[config.mk]
export PLATFORM = asap7
export DESIGN_NAME = load_addr_queue
export DESIGN_NICKNAME = d
export VERILOG_FILES = /design/src/rtl/load_addr_queue.sv
export SDC_FILE = /design/constraint.sdc
export NUM_CORES = 1
export LEC_CHECK = 0
export ABC_CLOCK_PERIOD_IN_PS = 550
export BUFFER_PORTS_ARGS = -buffer_cell BUFx2_ASAP7_75t_R
export CAP_MARGIN = 20
export CORE_MARGIN = 1.2
export CORE_UTILIZATION = 50
export CORNER = WC
export CTS_BUF_LIST = BUFx8_ASAP7_75t_R
export DETAILED_ROUTE_END_ITERATION = 6
export GPL_ROUTABILITY_DRIVEN = 0
export PLACE_DENSITY = 0.71
export SKIP_CTS_REPAIR_TIMING = 1
export SLEW_MARGIN = 40
export SYNTH_ARGS = -nofsm -noshare
export SYNTH_HDL_FRONTEND = slang
export SYNTH_SLANG_ARGS = --single-unit
[constraint.sdc]
# times in ps, capacitances in fF
create_clock -name clock -period 550 [get_ports clock]
set_clock_uncertainty 20 [all_clocks]
set_input_delay 27.5 -clock clock [delete_from_list [all_inputs] [get_ports clock]]
set_output_delay 27.5 -clock clock [all_outputs]
set_load 3 [all_outputs]
[src/rtl/load_addr_queue.sv]
// Load address queue: forms effective address and byte mask, then buffers
// load packets in order while tracking branch masks for resolve/squash.
module load_addr_queue #(
    parameter int DEPTH  = 4,
    parameter int ADDR_W = 32,
    parameter int BYTES  = 4,
    parameter int BM_W   = 4,
    parameter int TAG_W  = 6,
    parameter int SQ_W   = 3
) (
    input  logic              clock,
    input  logic              reset,
    input  logic              in_valid,
    output logic              in_ready,
    input  logic [ADDR_W-1:0] in_base,
    input  logic [ADDR_W-1:0] in_offset,
    input  logic [2:0]        in_func,
    input  logic [TAG_W-1:0]  in_dest,
    input  logic [BM_W-1:0]   in_bm,
    input  logic [SQ_W-1:0]   in_sq_tail,
    output logic              out_valid,
    input  logic              out_ready,
    output logic [ADDR_W-1:0] out_addr,
    output logic [BYTES-1:0]  out_mask,
    output logic              out_misalign,
    output logic [2:0]        out_func,
    output logic [TAG_W-1:0]  out_dest,
    output logic [SQ_W-1:0]   out_sq_tail,
    output logic [BM_W-1:0]   out_bm,
    input  logic [BM_W-1:0]   b_resolve,
    input  logic              b_mispred
);

    localparam int PW = $clog2(DEPTH);
    localparam int OW = $clog2(BYTES);
    localparam logic [PW:0] FULL = (PW+1)'(DEPTH);

    logic [PW-1:0]     head;
    logic [PW-1:0]     tail;
    logic [PW:0]       count;
    logic [DEPTH-1:0]  e_valid;
    logic [DEPTH-1:0]  e_mis;
    logic [ADDR_W-1:0] e_addr [DEPTH];
    logic [BYTES-1:0]  e_mask [DEPTH];
    logic [2:0]        e_func [DEPTH];
    logic [TAG_W-1:0]  e_dest [DEPTH];
    logic [BM_W-1:0]   e_bm   [DEPTH];
    logic [SQ_W-1:0]   e_sq   [DEPTH];

    logic [ADDR_W-1:0] sum;
    logic [7:0]        base_mask;
    logic [15:0]       wide;
    logic              too_big;
    logic [BYTES-1:0]  new_mask;
    logic              new_mis;
    logic              nonempty;
    logic              head_hit;
    logic              in_hit;
    logic              push;
    logic              pop;

    assign sum = in_base + in_offset;

    always_comb begin
        base_mask = 8'h00;
        unique case (in_func[1:0])
            2'd0: base_mask = 8'h01;
            2'd1: base_mask = 8'h03;
            2'd2: base_mask = 8'h0F;
            2'd3: base_mask = 8'hFF;
        endcase
    end

    // Bits pushed above the bus width flag a boundary-crossing access
    assign wide     = {8'h00, base_mask} << sum[OW-1:0];
    assign too_big  = (in_func[1:0] == 2'd3) && (BYTES == 4);
    assign new_mask = too_big ? '0 : wide[BYTES-1:0];
    assign new_mis  = too_big | (|(wide >> BYTES));

    assign nonempty = (count != '0);
    assign head_hit = b_mispred & (|(e_bm[head] & b_resolve));
    assign in_hit   = b_mispred & (|(in_bm & b_resolve));

    assign in_ready  = (count != FULL);
    assign out_valid = nonempty & e_valid[head] & ~head_hit;

    assign push = in_valid & in_ready;
    assign pop  = nonempty &
                  ((out_valid & out_ready) | ~e_valid[head] | head_hit);

    assign out_addr     = e_addr[head];
    assign out_mask     = e_mask[head];
    assign out_misalign = nonempty & e_mis[head];
    assign out_func     = e_func[head];
    assign out_dest     = e_dest[head];
    assign out_sq_tail  = e_sq[head];
    assign out_bm       = nonempty ? (e_bm[head] & ~b_resolve) : '0;

    always_ff @(posedge clock) begin
        if (reset) begin
            head    <= '0;
            tail    <= '0;
            count   <= '0;
            e_valid <= '0;
        end else begin
            for (int i = 0; i < DEPTH; i++) begin
                if (e_valid[i] && b_mispred && |(e_bm[i] & b_resolve))
                    e_valid[i] <= 1'b0;
            end
            if (pop) begin
                e_valid[head] <= 1'b0;
                head          <= head + PW'(1);
            end
            if (push) begin
                e_valid[tail] <= ~in_hit;
                tail          <= tail + PW'(1);
            end
            unique case ({push, pop})
                2'b10:   count <= count + (PW+1)'(1);
                2'b01:   count <= count - (PW+1)'(1);
                default: count <= count;
            endcase
        end
    end

    // Payload needs no reset; validity is tracked separately above
    always_ff @(posedge clock) begin
        for (int i = 0; i < DEPTH; i++) begin
            if (e_valid[i] && !b_mispred && |(e_bm[i] & b_resolve))
                e_bm[i] <= e_bm[i] & ~b_resolve;
        end
        if (push) begin
            e_addr[tail] <= sum;
            e_mask[tail] <= new_mask;
            e_mis[tail]  <= new_mis;
            e_func[tail] <= in_func;
            e_dest[tail] <= in_dest;
            e_bm[tail]   <= in_bm & ~b_resolve;
            e_sq[tail]   <= in_sq_tail;
        end
    end

endmodule

; Yosys cells after proc, flatten, opt, wreduce, memory -nomap -nowiden
; Memories as Yosys holds them, arrays and structs flattened. A register that Yosys moved wholly into a read port is not among the register bits.
; Cells that the tools add are included.
[op_classes]
reduce_logical = 29
shifts = 1
n_bitwise = 29
mux = 47
magnitude_cmp = 4
addsub = 5
eq_ne = 6
[ops]
columns = cell, n
row1 = AND 4 bit, 13
row2 = adder 32 bit, 1
row3 = case mux 8 bit (4 select lines), 1
row4 = two-way mux 2 bit, 12
row5 = OR reduction 4 bit, 6
row6 = two-way mux 1 bit, 22
row7 = two-way mux 4 bit, 5
row8 = logical AND 1 bit, 18
row9 = left shift 8 x 2 -> 16 bit, 1
row10 = OR reduction 12 bit, 1
row11 = AND 1 bit, 8
row12 = bitwise mux 4 bit, 2
row13 = inverter 4 bit, 2
row14 = == test 2 bit (second input constant), 3
row15 = < comparator 2 x 3 -> 1 bit (second input constant), 2
row16 = case mux 3 bit (2 select lines), 1
row17 = adder 2 x 1 -> 2 bit (second input constant), 2
row18 = binary-select mux 1 bit (select 2 bit), 2
row19 = demux 1 bit (select 2 bit), 2
row20 = == test 2 x 1 -> 1 bit (second input constant), 2
row21 = >= comparator 2 x 1 -> 1 bit (second input constant), 2
row22 = adder 3 x 1 -> 3 bit (second input constant), 1
row23 = != test 3 bit (second input constant), 1
row24 = inverter 1 bit, 3
row25 = 6 further kinds, 8
[word_totals]
inputBits = 89
memories = 6
ramBits = 208
out_inout_bits = 55
ff_bits = 15
elab_cells = 132
[memory_table]
columns = memory, words, width, read_ports, rd_ports_with_merged_regs, write_ports, line
row1 = e_addr, 4, 32, 1, 1, 1, 43  ; logic [ADDR_W-1:0] e_addr [DEPTH];
row2 = e_dest, 4, 6, 1, 1, 1, 46  ; logic [TAG_W-1:0] e_dest [DEPTH];
row3 = e_bm, 4, 4, 5, 1, 5, 47  ; logic [BM_W-1:0] e_bm [DEPTH];
row4 = e_mask, 4, 4, 1, 1, 1, 44  ; logic [BYTES-1:0] e_mask [DEPTH];
row5 = e_func, 4, 3, 1, 1, 1, 45  ; logic [2:0] e_func [DEPTH];
row6 = e_sq, 4, 3, 1, 1, 1, 48  ; logic [SQ_W-1:0] e_sq [DEPTH];

; Longest topological paths before layout
; Gate-level depths: netlist of run 1.
[depth]
depth_word = 13
ltp_mapped = 10
ltp_nobuf = 10

; Worst setup path after synthesis of run 1
; OpenSTA, ideal clock, no wires.
[synth_path]
path_kind = reg-to-reg
startpoint = register with a tool-made name
endpoint = register e_valid[0]
t_required_ps = 502.7
synth_period_minus_slack_ps = 522.6
t_arrival_ps = 475.3
setup_time_ps = 27.3
path_stages_with_launch = 10
path_slack_ps = 27.4
path_buffers = 1
cell_sequence = DFFHQNx1 -> INVx1 -> OA211x2 -> OA21x2 -> OR4x1 -> AO21x2 -> AND3x1 -> OAI21x1 -> OA211x2 -> BUFx3
[synth_lines]
columns = item, line
row1 = end signal: indexed assignment, 115  ; e_valid[tail] <= ~in_hit;
row2 = end: declaration, 41  ; logic [DEPTH-1:0] e_valid;

==> flow_metrics.tcl, run 1 <==
set metrics [dict create \
    status "finished, violations left" \
    violations "setup timing" \
    num_vias 14100 \
    dp_slack_ps -1.75 \
    numCtsBuffers 28 \
    synth-simple-area-share_pct 21.6 \
    layout_commonest_cell "AO21x1" \
    slew_headroom_pct 54.4 \
    hold_end "e_mask[2][0]$_DFFE_PP_" \
    die_w_microns 21.9 \
    finalHoldViolCount 0 \
    final_layout_size_suffix_gt1_share_pct 43.5 \
    portBuffers 143 \
    stdcell_area_sq_um 221 \
    synthAdderAreaFrac_pct 2.24 \
    synth_cells 1542 \
    ys_types 36 \
    register_area_sq_um 65.7 \
    yosysWarnings 1 \
    wl_mm 4.03 \
    holdPathStages 4 \
    grt_pass1_wl_mm 6.08 \
    first_pass_iters 4 \
    grt_max_degree 55 \
    h-tree-depth 1 \
    path_clk_slew_ps 22 \
    cp_max_fo 15 \
    overflow 0 \
    post-dp-hpwl_mm 2.85 \
    critical_path_class "register to primary output" \
    diodes 0 \
    dpl_cell_area_sq_um 202 \
    clockBufferDepth 3 \
    nFillCells 1960 \
    syn_area_sq_um 191 \
    boundaryPins 144 \
    rsz0062_at_grt "true" \
    power_density_nw_per_um2 8990 \
    cts_tree "done" \
    initial_core_util_pct 51.1 \
    die_h_microns 21.9 \
    wire_per_inst_microns 2.08 \
    drcViolationCount 0 \
    synth_xor_area_share_pct 5.23 \
    timing.fmax_ghz 1.75 \
    worstPathArrival_ps 523 \
    finalMaxSlewViolations 0 \
    end_kind "primary output" \
    setup_viol 24 \
    hp-class "input pin to register" \
    p_leak_nw 2720 \
    root_buffer "BUFx8" \
    worstMarginPinSlew_ps 146 \
    coreArea_sq_um 373 \
    drtIter0Drc 263 \
    route.antenna.remaining_nets 0 \
    required_ps 502 \
    dieArea_sq_um 480 \
    worst_setup_path_start_kind "register" \
    slowest_stage "DFFHQNx3" \
    avgSynthCellArea_sq_um 0.124 \
    synth_compound_area_share_pct 28.9 \
    period_share_pct 104 \
    regToRegEndpoint "e_valid[3]$_SDFF_PP0_" \
    hp-start "in_func[1]" \
    vias_per_cell 7.29 \
    maxCapViolCount 0 \
    slowest_delay_ps 123 \
    cts_sinks 225 \
    worst_slack_ps -20.2 \
    crit_chain "BUFx12f -> OA211x2 -> OA21x2 -> OR4x1 -> AOI221x1 -> BUFx3" \
    nets 1863 \
    reg2reg_depth 9 \
    rows 71 \
    grt_util_all_layers_pct 9.43 \
    area_delta_synth_final_pct 16.2 \
    ir_drop_uv 2670 \
    synth_comb_area_leader "compound AO/OA/AOI/OAI gates" \
    syn-num-nets 1632 \
    grt_pass1_vias 12400 \
    worstSkewPairLatency_ps 119 \
    yosysSeqAreaShare_pct 34.4 \
    r2r_slack_ps -7 \
    yosys_register_bits 225 \
    fin_crit_ps 570 \
    most-common-layout-cells "AO21x1 (233), BUFx2 (229), DFFHQNx1 (223)" \
    multi_input_area_sq_um 110 \
]
==> worst max-delay path: cells and delay by family, from the launching register on <==
kind,cells,cell delay (ps)
buf+inv,2,83
flops,1,123
simple gates,1,76
compound gates,3,119
==> synthesized netlist by cell type <==
master,number,share of area (%)
AO221x1,13,0.99
MAJx2,31,2.1
NAND2x1,157,7.2
OR3x1,17,0.78
OR4x1,5,0.27
AOI211x1,19,1.7
OAI22x1,3,0.23
INVx1,134,3.1
AND3x1,30,1.4
AND2x4,1,0.077
OA211x2,81,5.0
DFFHQNx1,225,34
OA31x2,5,0.57
AO21x2,2,0.11
BUFx12f,1,0.14
BUFx6f,7,0.54
AOI21x1,35,2.1
OR2x2,15,0.69
NAND3x1,4,0.34
AO32x1,4,0.24
AO21x1,233,11
OAI21x1,4,0.24
XOR2x1,1,0.092
AO31x2,5,0.61
XOR2x2,37,3.1
AOI221x1,1,0.11
NOR2x1,105,4.8
XNOR2x2,24,2.0
BUFx2,97,3.7
AND2x2,122,5.6
AND4x1,9,0.48
AO22x1,7,0.48
BUFx3,3,0.14
FAx1,1,0.11
OA21x2,102,5.5
AO211x2,2,0.24
==> metrics by stage <==
step	cells	TNS, ps	power (mW)	utilization (%)	hold WS, ps
after global placement	1763	0	1.59	53.8	32.7
after floorplan	1542	0	1.45	-	-1.18
final	1934	-141	1.99	59.4	0.113
after global routing	1934	-590	2.06	59.4	-0.706
after detailed placement	1769	-6.11	1.60	54.2	34.9
after CTS	1818	-3507	1.91	56.0	-94.1
==> layout make-up <==
class | instances | share of cell area, %
multi-input combinational | 1075 | 49.9
sequential | 225 | 29.6
timing repair buffer | 309 | 12.8
clock buffer | 36 | 2.84
inverter | 134 | 2.65
tap | 142 | 1.87
clock inverter | 13 | 0.296
==> report_power, final <==
group          internal [mW]  switching (mW)  leakage, nW
Combinational          0.508           0.413         1900
Sequential             0.658          0.0994          695
Clock                  0.176           0.134          126
==> sequential cells by signal, summed over array words and instances, names as in the netlist, named ones only <==
| register | flops |
|---|---|
| e_func | 12 |
| e_addr | 128 |
| e_sq | 12 |
| e_valid | 4 |
| e_dest | 24 |
| tail | 2 |
| head | 2 |
| count | 3 |
| e_mask | 16 |
| e_bm | 16 |
| e_mis | 4 |
==> kinds of logic (layout without fill, tap and decap cells) <==
group,Yosys count,count (layout)
fa+ha+maj,32,32
buf+inv,242,492
flops,225,225
xor+xnor,62,62
simple gates,465,465
compound gates,516,516
==> worst max path at each step <==
stage / to / cells after the start / startpoint
5_1_grt: out_valid / 6 / register
6_report: out_valid / 6 / register
3_3_place_gp: e_addr[3][28]$_DFFE_PP_ / 11 / in_base[0]
3_5_place_dp: e_addr[3][28]$_DFFE_PP_ / 11 / in_offset[1]
4_1_cts: out_dest[0] / 8 / register
2_1_floorplan: e_valid[0]$_SDFF_PP0_ / 9 / register
==> routing by layer <==
metal	up-vias	track usage [%]	routed length, microns
M1	5644	-	-
M2	7593	22.4	1590
M3	735	19.1	1950
M4	119	2.47	387
M5	0	1.83	107
M6	0	0	0
M7	-	0	0
No activity file was read; power rests on OpenSTA's default activity.
==> inputs of run 2 (changes only) <==
Settings changed: CAP_MARGIN 20 to 40, CTS_BUF_LIST BUFx8_ASAP7_75t_R to default.
==> run 2 against run 1 <==
The run still ends with setup timing unresolved. Register-to-register slack improved by 3 ps. Hold slack better by 6.4 ps. Routed wire length is 3.1% higher. Die area unchanged. Largest cell class unchanged.
==> flow_metrics.tcl, run 2 (same netlist as run 1, synthesis figures left out) <==
set metrics [dict create \
    worstMarginPinSlew_ps 153 \
    rsz0062_at_grt "true" \
    top_register "e_addr" \
    p_leak_nw 2890 \
    first_pass_iters 4 \
    grt_pass1_wl_mm 6.08 \
    timing.fmax_ghz 1.69 \
    drcViolationCount 0 \
    num_vias 14600 \
    finalHoldViolCount 0 \
    path_buf_inv 2 \
    worstSkewPairLatency_ps 145 \
    nets 1970 \
    route.antenna.remaining_nets 0 \
    root_buffer "BUFx4" \
    post-dp-hpwl_mm 2.85 \
    path_clk_slew_ps 24 \
    final_layout_size_suffix_gt1_share_pct 47.4 \
    setup_viol 49 \
    overflow 0 \
    h-tree-depth 1 \
    portBuffers 143 \
    most-common-layout-cells "BUFx2 (324), AO21x1 (233), DFFHQNx1 (223)" \
    fin_util_pct 62.1 \
    grt_max_degree 55 \
    drtIter0Drc 246 \
    status "finished, violations left" \
    coreArea_sq_um 373 \
    cts_tree "done" \
    dieArea_sq_um 480 \
    die_h_microns 21.9 \
    cp_max_fo 15 \
    cts_sinks 225 \
    ir_drop_uv 3080 \
    numCtsBuffers 28 \
    required_ps 502 \
    initial_core_util_pct 51.1 \
    period_share_pct 108 \
    worst_slack_ps -42.5 \
    top_regs "e_addr x128, e_dest x24" \
    violations "setup timing" \
    fin_crit_ps 593 \
    clockBufferDepth 3 \
    slew_headroom_pct 52.2 \
    maxCapViolCount 0 \
    hp-class "input pin to register" \
    power_density_nw_per_um2 8850 \
    grt_util_all_layers_pct 9.43 \
    worst_setup_path_start_kind "register" \
    stdcell_area_sq_um 231 \
    end_kind "primary output" \
    slowest_stage "DFFHQNx3" \
    largest_reg_flops 128 \
    fin_cells 2041 \
    grt_pass1_vias 12400 \
    rows 71 \
    wire_per_inst_microns 2.04 \
    crit_chain "BUFx12f -> OA211x2 -> OA21x2 -> OR4x1 -> AOI221x1 -> BUFx3" \
    diodes 0 \
    boundaryPins 144 \
    dpl_cell_area_sq_um 202 \
    tns_ps -1147 \
    die_w_microns 21.9 \
    cp_top_family "flip-flops" \
    critical_path_class "register to primary output" \
    nFillCells 1886 \
    finalMaxSlewViolations 0 \
    dp.cells 1769 \
    vias_per_cell 7.14 \
    layout_commonest_cell "BUFx2" \
    area_delta_synth_final_pct 21.4 \
    power.total_mw 2.05 \
    worstPathArrival_ps 545 \
    whs_ps 6.50 \
    wl_mm 4.16 \
    dp_slack_ps -1.75 \
    slowest_delay_ps 124 \
]
run 2: cell count changes in the layout (fill, tap and decap cells not counted), moves of 7 or more:
| cell | change |
|---|---|
| BUFx12f | +7 |
| BUFx2 | +95 |
| BUFx3 | +14 |
| BUFx8 | -10 |
| INVx1 | -8 |
run 2: where the power goes:
group	internal (mW)	total (mW)	leakage, nW	switching, mW
Clock	0.186	0.321	130	0.135
Combinational	0.541	0.966	2070	0.424
Sequential	0.658	0.760	695	0.101
Total	1.38	2.05	2890	0.660
run 2: worst paths after layout:
path	from	end	slack [ps]	cells past startpoint
hold reg to reg	e_addr[2][3]$_DFFE_PP_	e_addr[2][3]$_DFFE_PP_	62	1
setup reg to reg	register	e_valid[3]$_SDFF_PP0_	-4	9
setup / recovery	register	out_valid	-43	6
hold / removal	in_offset[14]	e_addr[3][14]$_DFFE_PP_	7	4
run 2: area by class of cell:
type,instances,area [sq um],area share [%]
inverter,134,5.88,2.54
tap,142,4.14,1.79
clock buffer,48,7.07,3.06
timing repair buffer,416,37.8,16.3
multi-input combinational,1075,111,47.9
clock inverter,1,0.0729,0.0315
sequential,225,65.7,28.4
run 2: worst register-to-register path, stage by stage, from the launching register on:
cell	delay, ps
DFFHQNx3	124
BUFx12f	45
OA211x2	52
OA21x2	38
OR4x1	74
BUFx2	41
AOI21x1	34
OR3x1	40
AO21x1	27
OA211x2	38
run 2: layer usage:
| metal | part of all wire, % | routed length [microns] | global-route usage, % | vias to the layer above |
|---|---|---|---|---|
| M1 | - | - | - | 5858 |
| M2 | 39 | 1620 | 22.5 | 7847 |
| M3 | 49 | 2030 | 19.0 | 763 |
| M4 | 9.6 | 400 | 2.55 | 114 |
| M5 | 2.6 | 109 | 1.81 | 0 |
| M6 | 0 | 0 | 0 | 0 |
| M7 | 0 | 0 | 0 | - |
==> inputs of run 3 (changes only) <==
Settings changed: SKIP_LAST_GASP from default to 1.
==> run 3 against run 2 <==
Clock-buffer cell count did not move. Sequential power hardly changed. Design area fell by 0.16%. The flow still finishes with violations (setup timing). Clock power barely moved. Total power fell by 0.49%. First-iteration DRC count is 0.81% lower. Die area unchanged. Maximum frequency decreased by 0.73%. Register-to-register slack got worse by 4 ps. Highest routed layer unchanged. Via count shrank 0.12%. Core utilization down 0.10 points. Largest cell class unchanged.
==> flow_metrics.tcl, run 3 (same netlist as run 1, synthesis figures left out) <==
set metrics [dict create \
    crit_chain "BUFx12f -> OA211x2 -> OA21x2 -> OR4x1 -> AOI221x1 -> BUFx3" \
    multi_input_area_sq_um 111 \
    first_pass_iters 4 \
    cts_sinks 225 \
    worstSkewPairLatency_ps 146 \
    wl_m4_microns 388 \
    rows 71 \
    clockBufferDepth 3 \
    slowest_stage "DFFHQNx3" \
    timing.fmax_ghz 1.68 \
    die_w_microns 21.9 \
    slowest_delay_ps 124 \
    finalHoldViolCount 0 \
    cp_max_fo 15 \
    overflow 0 \
    path_buf_inv 2 \
    ir_drop_uv 3080 \
    wire_per_inst_microns 2.03 \
    slew_headroom_pct 52.1 \
    critical_path_class "register to primary output" \
    nFillCells 1891 \
    fin_util_pct 62.0 \
    coreArea_sq_um 373 \
    dp.cells 1769 \
    worst_slack_ps -46.9 \
    vias_per_cell 7.14 \
    fin_crit_ps 597 \
    period_share_pct 109 \
    finalMaxSlewViolations 0 \
    portBuffers 143 \
    dp_slack_ps -1.75 \
    grt_util_all_layers_pct 9.43 \
    layout_commonest_cell "BUFx2" \
    grt_max_degree 55 \
    grt_pass1_vias 12400 \
    drcViolationCount 0 \
    required_ps 502 \
    cp_top_family "flip-flops" \
    post-dp-hpwl_mm 2.85 \
    die_h_microns 21.9 \
    status "finished, violations left" \
    worst_setup_path_start_kind "register" \
    maxCapViolCount 0 \
    tns_ps -1332 \
    grt_pass1_wl_mm 6.08 \
    end_kind "primary output" \
    h-tree-depth 1 \
    nets 1970 \
    rsz0062_at_grt "true" \
    wl_m3_mm 2.03 \
    most-common-layout-cells "BUFx2 (342), AO21x1 (233), DFFHQNx1 (223)" \
    fin_cells 2041 \
    root_buffer "BUFx4" \
    top_regs "e_addr x128, e_dest x24" \
    diodes 0 \
    violations "setup timing" \
    final_layout_size_suffix_gt1_share_pct 47.4 \
    p_leak_nw 2880 \
    r2r_slack_ps -8 \
    numCtsBuffers 28 \
    setup_viol 51 \
    register_area_sq_um 65.7 \
    worstPathArrival_ps 549 \
    hp-class "input pin to register" \
    drtIter0Drc 244 \
    wl_m2_mm 1.62 \
    route.antenna.remaining_nets 0 \
    dieArea_sq_um 480 \
    power_density_nw_per_um2 8820 \
    area_delta_synth_final_pct 21.2 \
    largest_reg_flops 128 \
    path_clk_slew_ps 23 \
    top_register "e_addr" \
    worstMarginPinSlew_ps 153 \
    power.total_mw 2.04 \
    cts_tree "done" \
    initial_core_util_pct 51.1 \
    num_vias 14600 \
    boundaryPins 144 \
    wl_mm 4.15 \
]
run 3: worst paths after layout:
kind                     startpoint                endpoint  cells past startpoint
max                        register               out_valid                      6
min                      in_dest[4]  e_dest[1][4]$_DFFE_PP_                      6
max reg2reg                register   e_valid[3]$_SDFF_PP0_                      9
min reg2reg  e_addr[2][3]$_DFFE_PP_  e_addr[2][3]$_DFFE_PP_                      1
run 3: stage by stage:
step           area (sq um)  hold WS, ps
2_1_floorplan           191        -1.18
3_3_place_gp            201         32.7
3_5_place_dp            202         34.9
4_1_cts                 209         -122
5_1_grt                 231        -2.63
6_report                231         5.96
run 3: power by group:
group          total (mW)  switching (mW)  internal (mW)
sequential          0.760           0.101          0.658
combinational       0.956           0.422          0.532
clock               0.321           0.135          0.186
run 3: layout make-up:
| cell class | instances | area share [%] |
|---|---|---|
| clock buffers | 48 | 3.06 |
| well taps | 142 | 1.79 |
| flip-flops and latches | 225 | 28.4 |
| clock inverters | 1 | 0.0316 |
| multi-input cells | 1075 | 48.0 |
| repair buffers | 416 | 16.2 |
| inverters | 134 | 2.54 |
run 3: per-layer routing:
layer	part of all wire, %	GRT usage (%)
M3	49	19.0
M4	9.3	2.55
M5	2.6	1.81
M2	39	22.5
M6	0	0
M7	0	0
run 3: worst reg2reg max path, stage by stage, from the launching register on:
cell,delay (ps)
DFFHQNx3,124
BUFx12f,45
OA211x2,54
OA21x2,38
OR4x1,76
BUFx2,42
AOI21x1,34
OR3x1,40
AO21x1,27
OA211x2,38
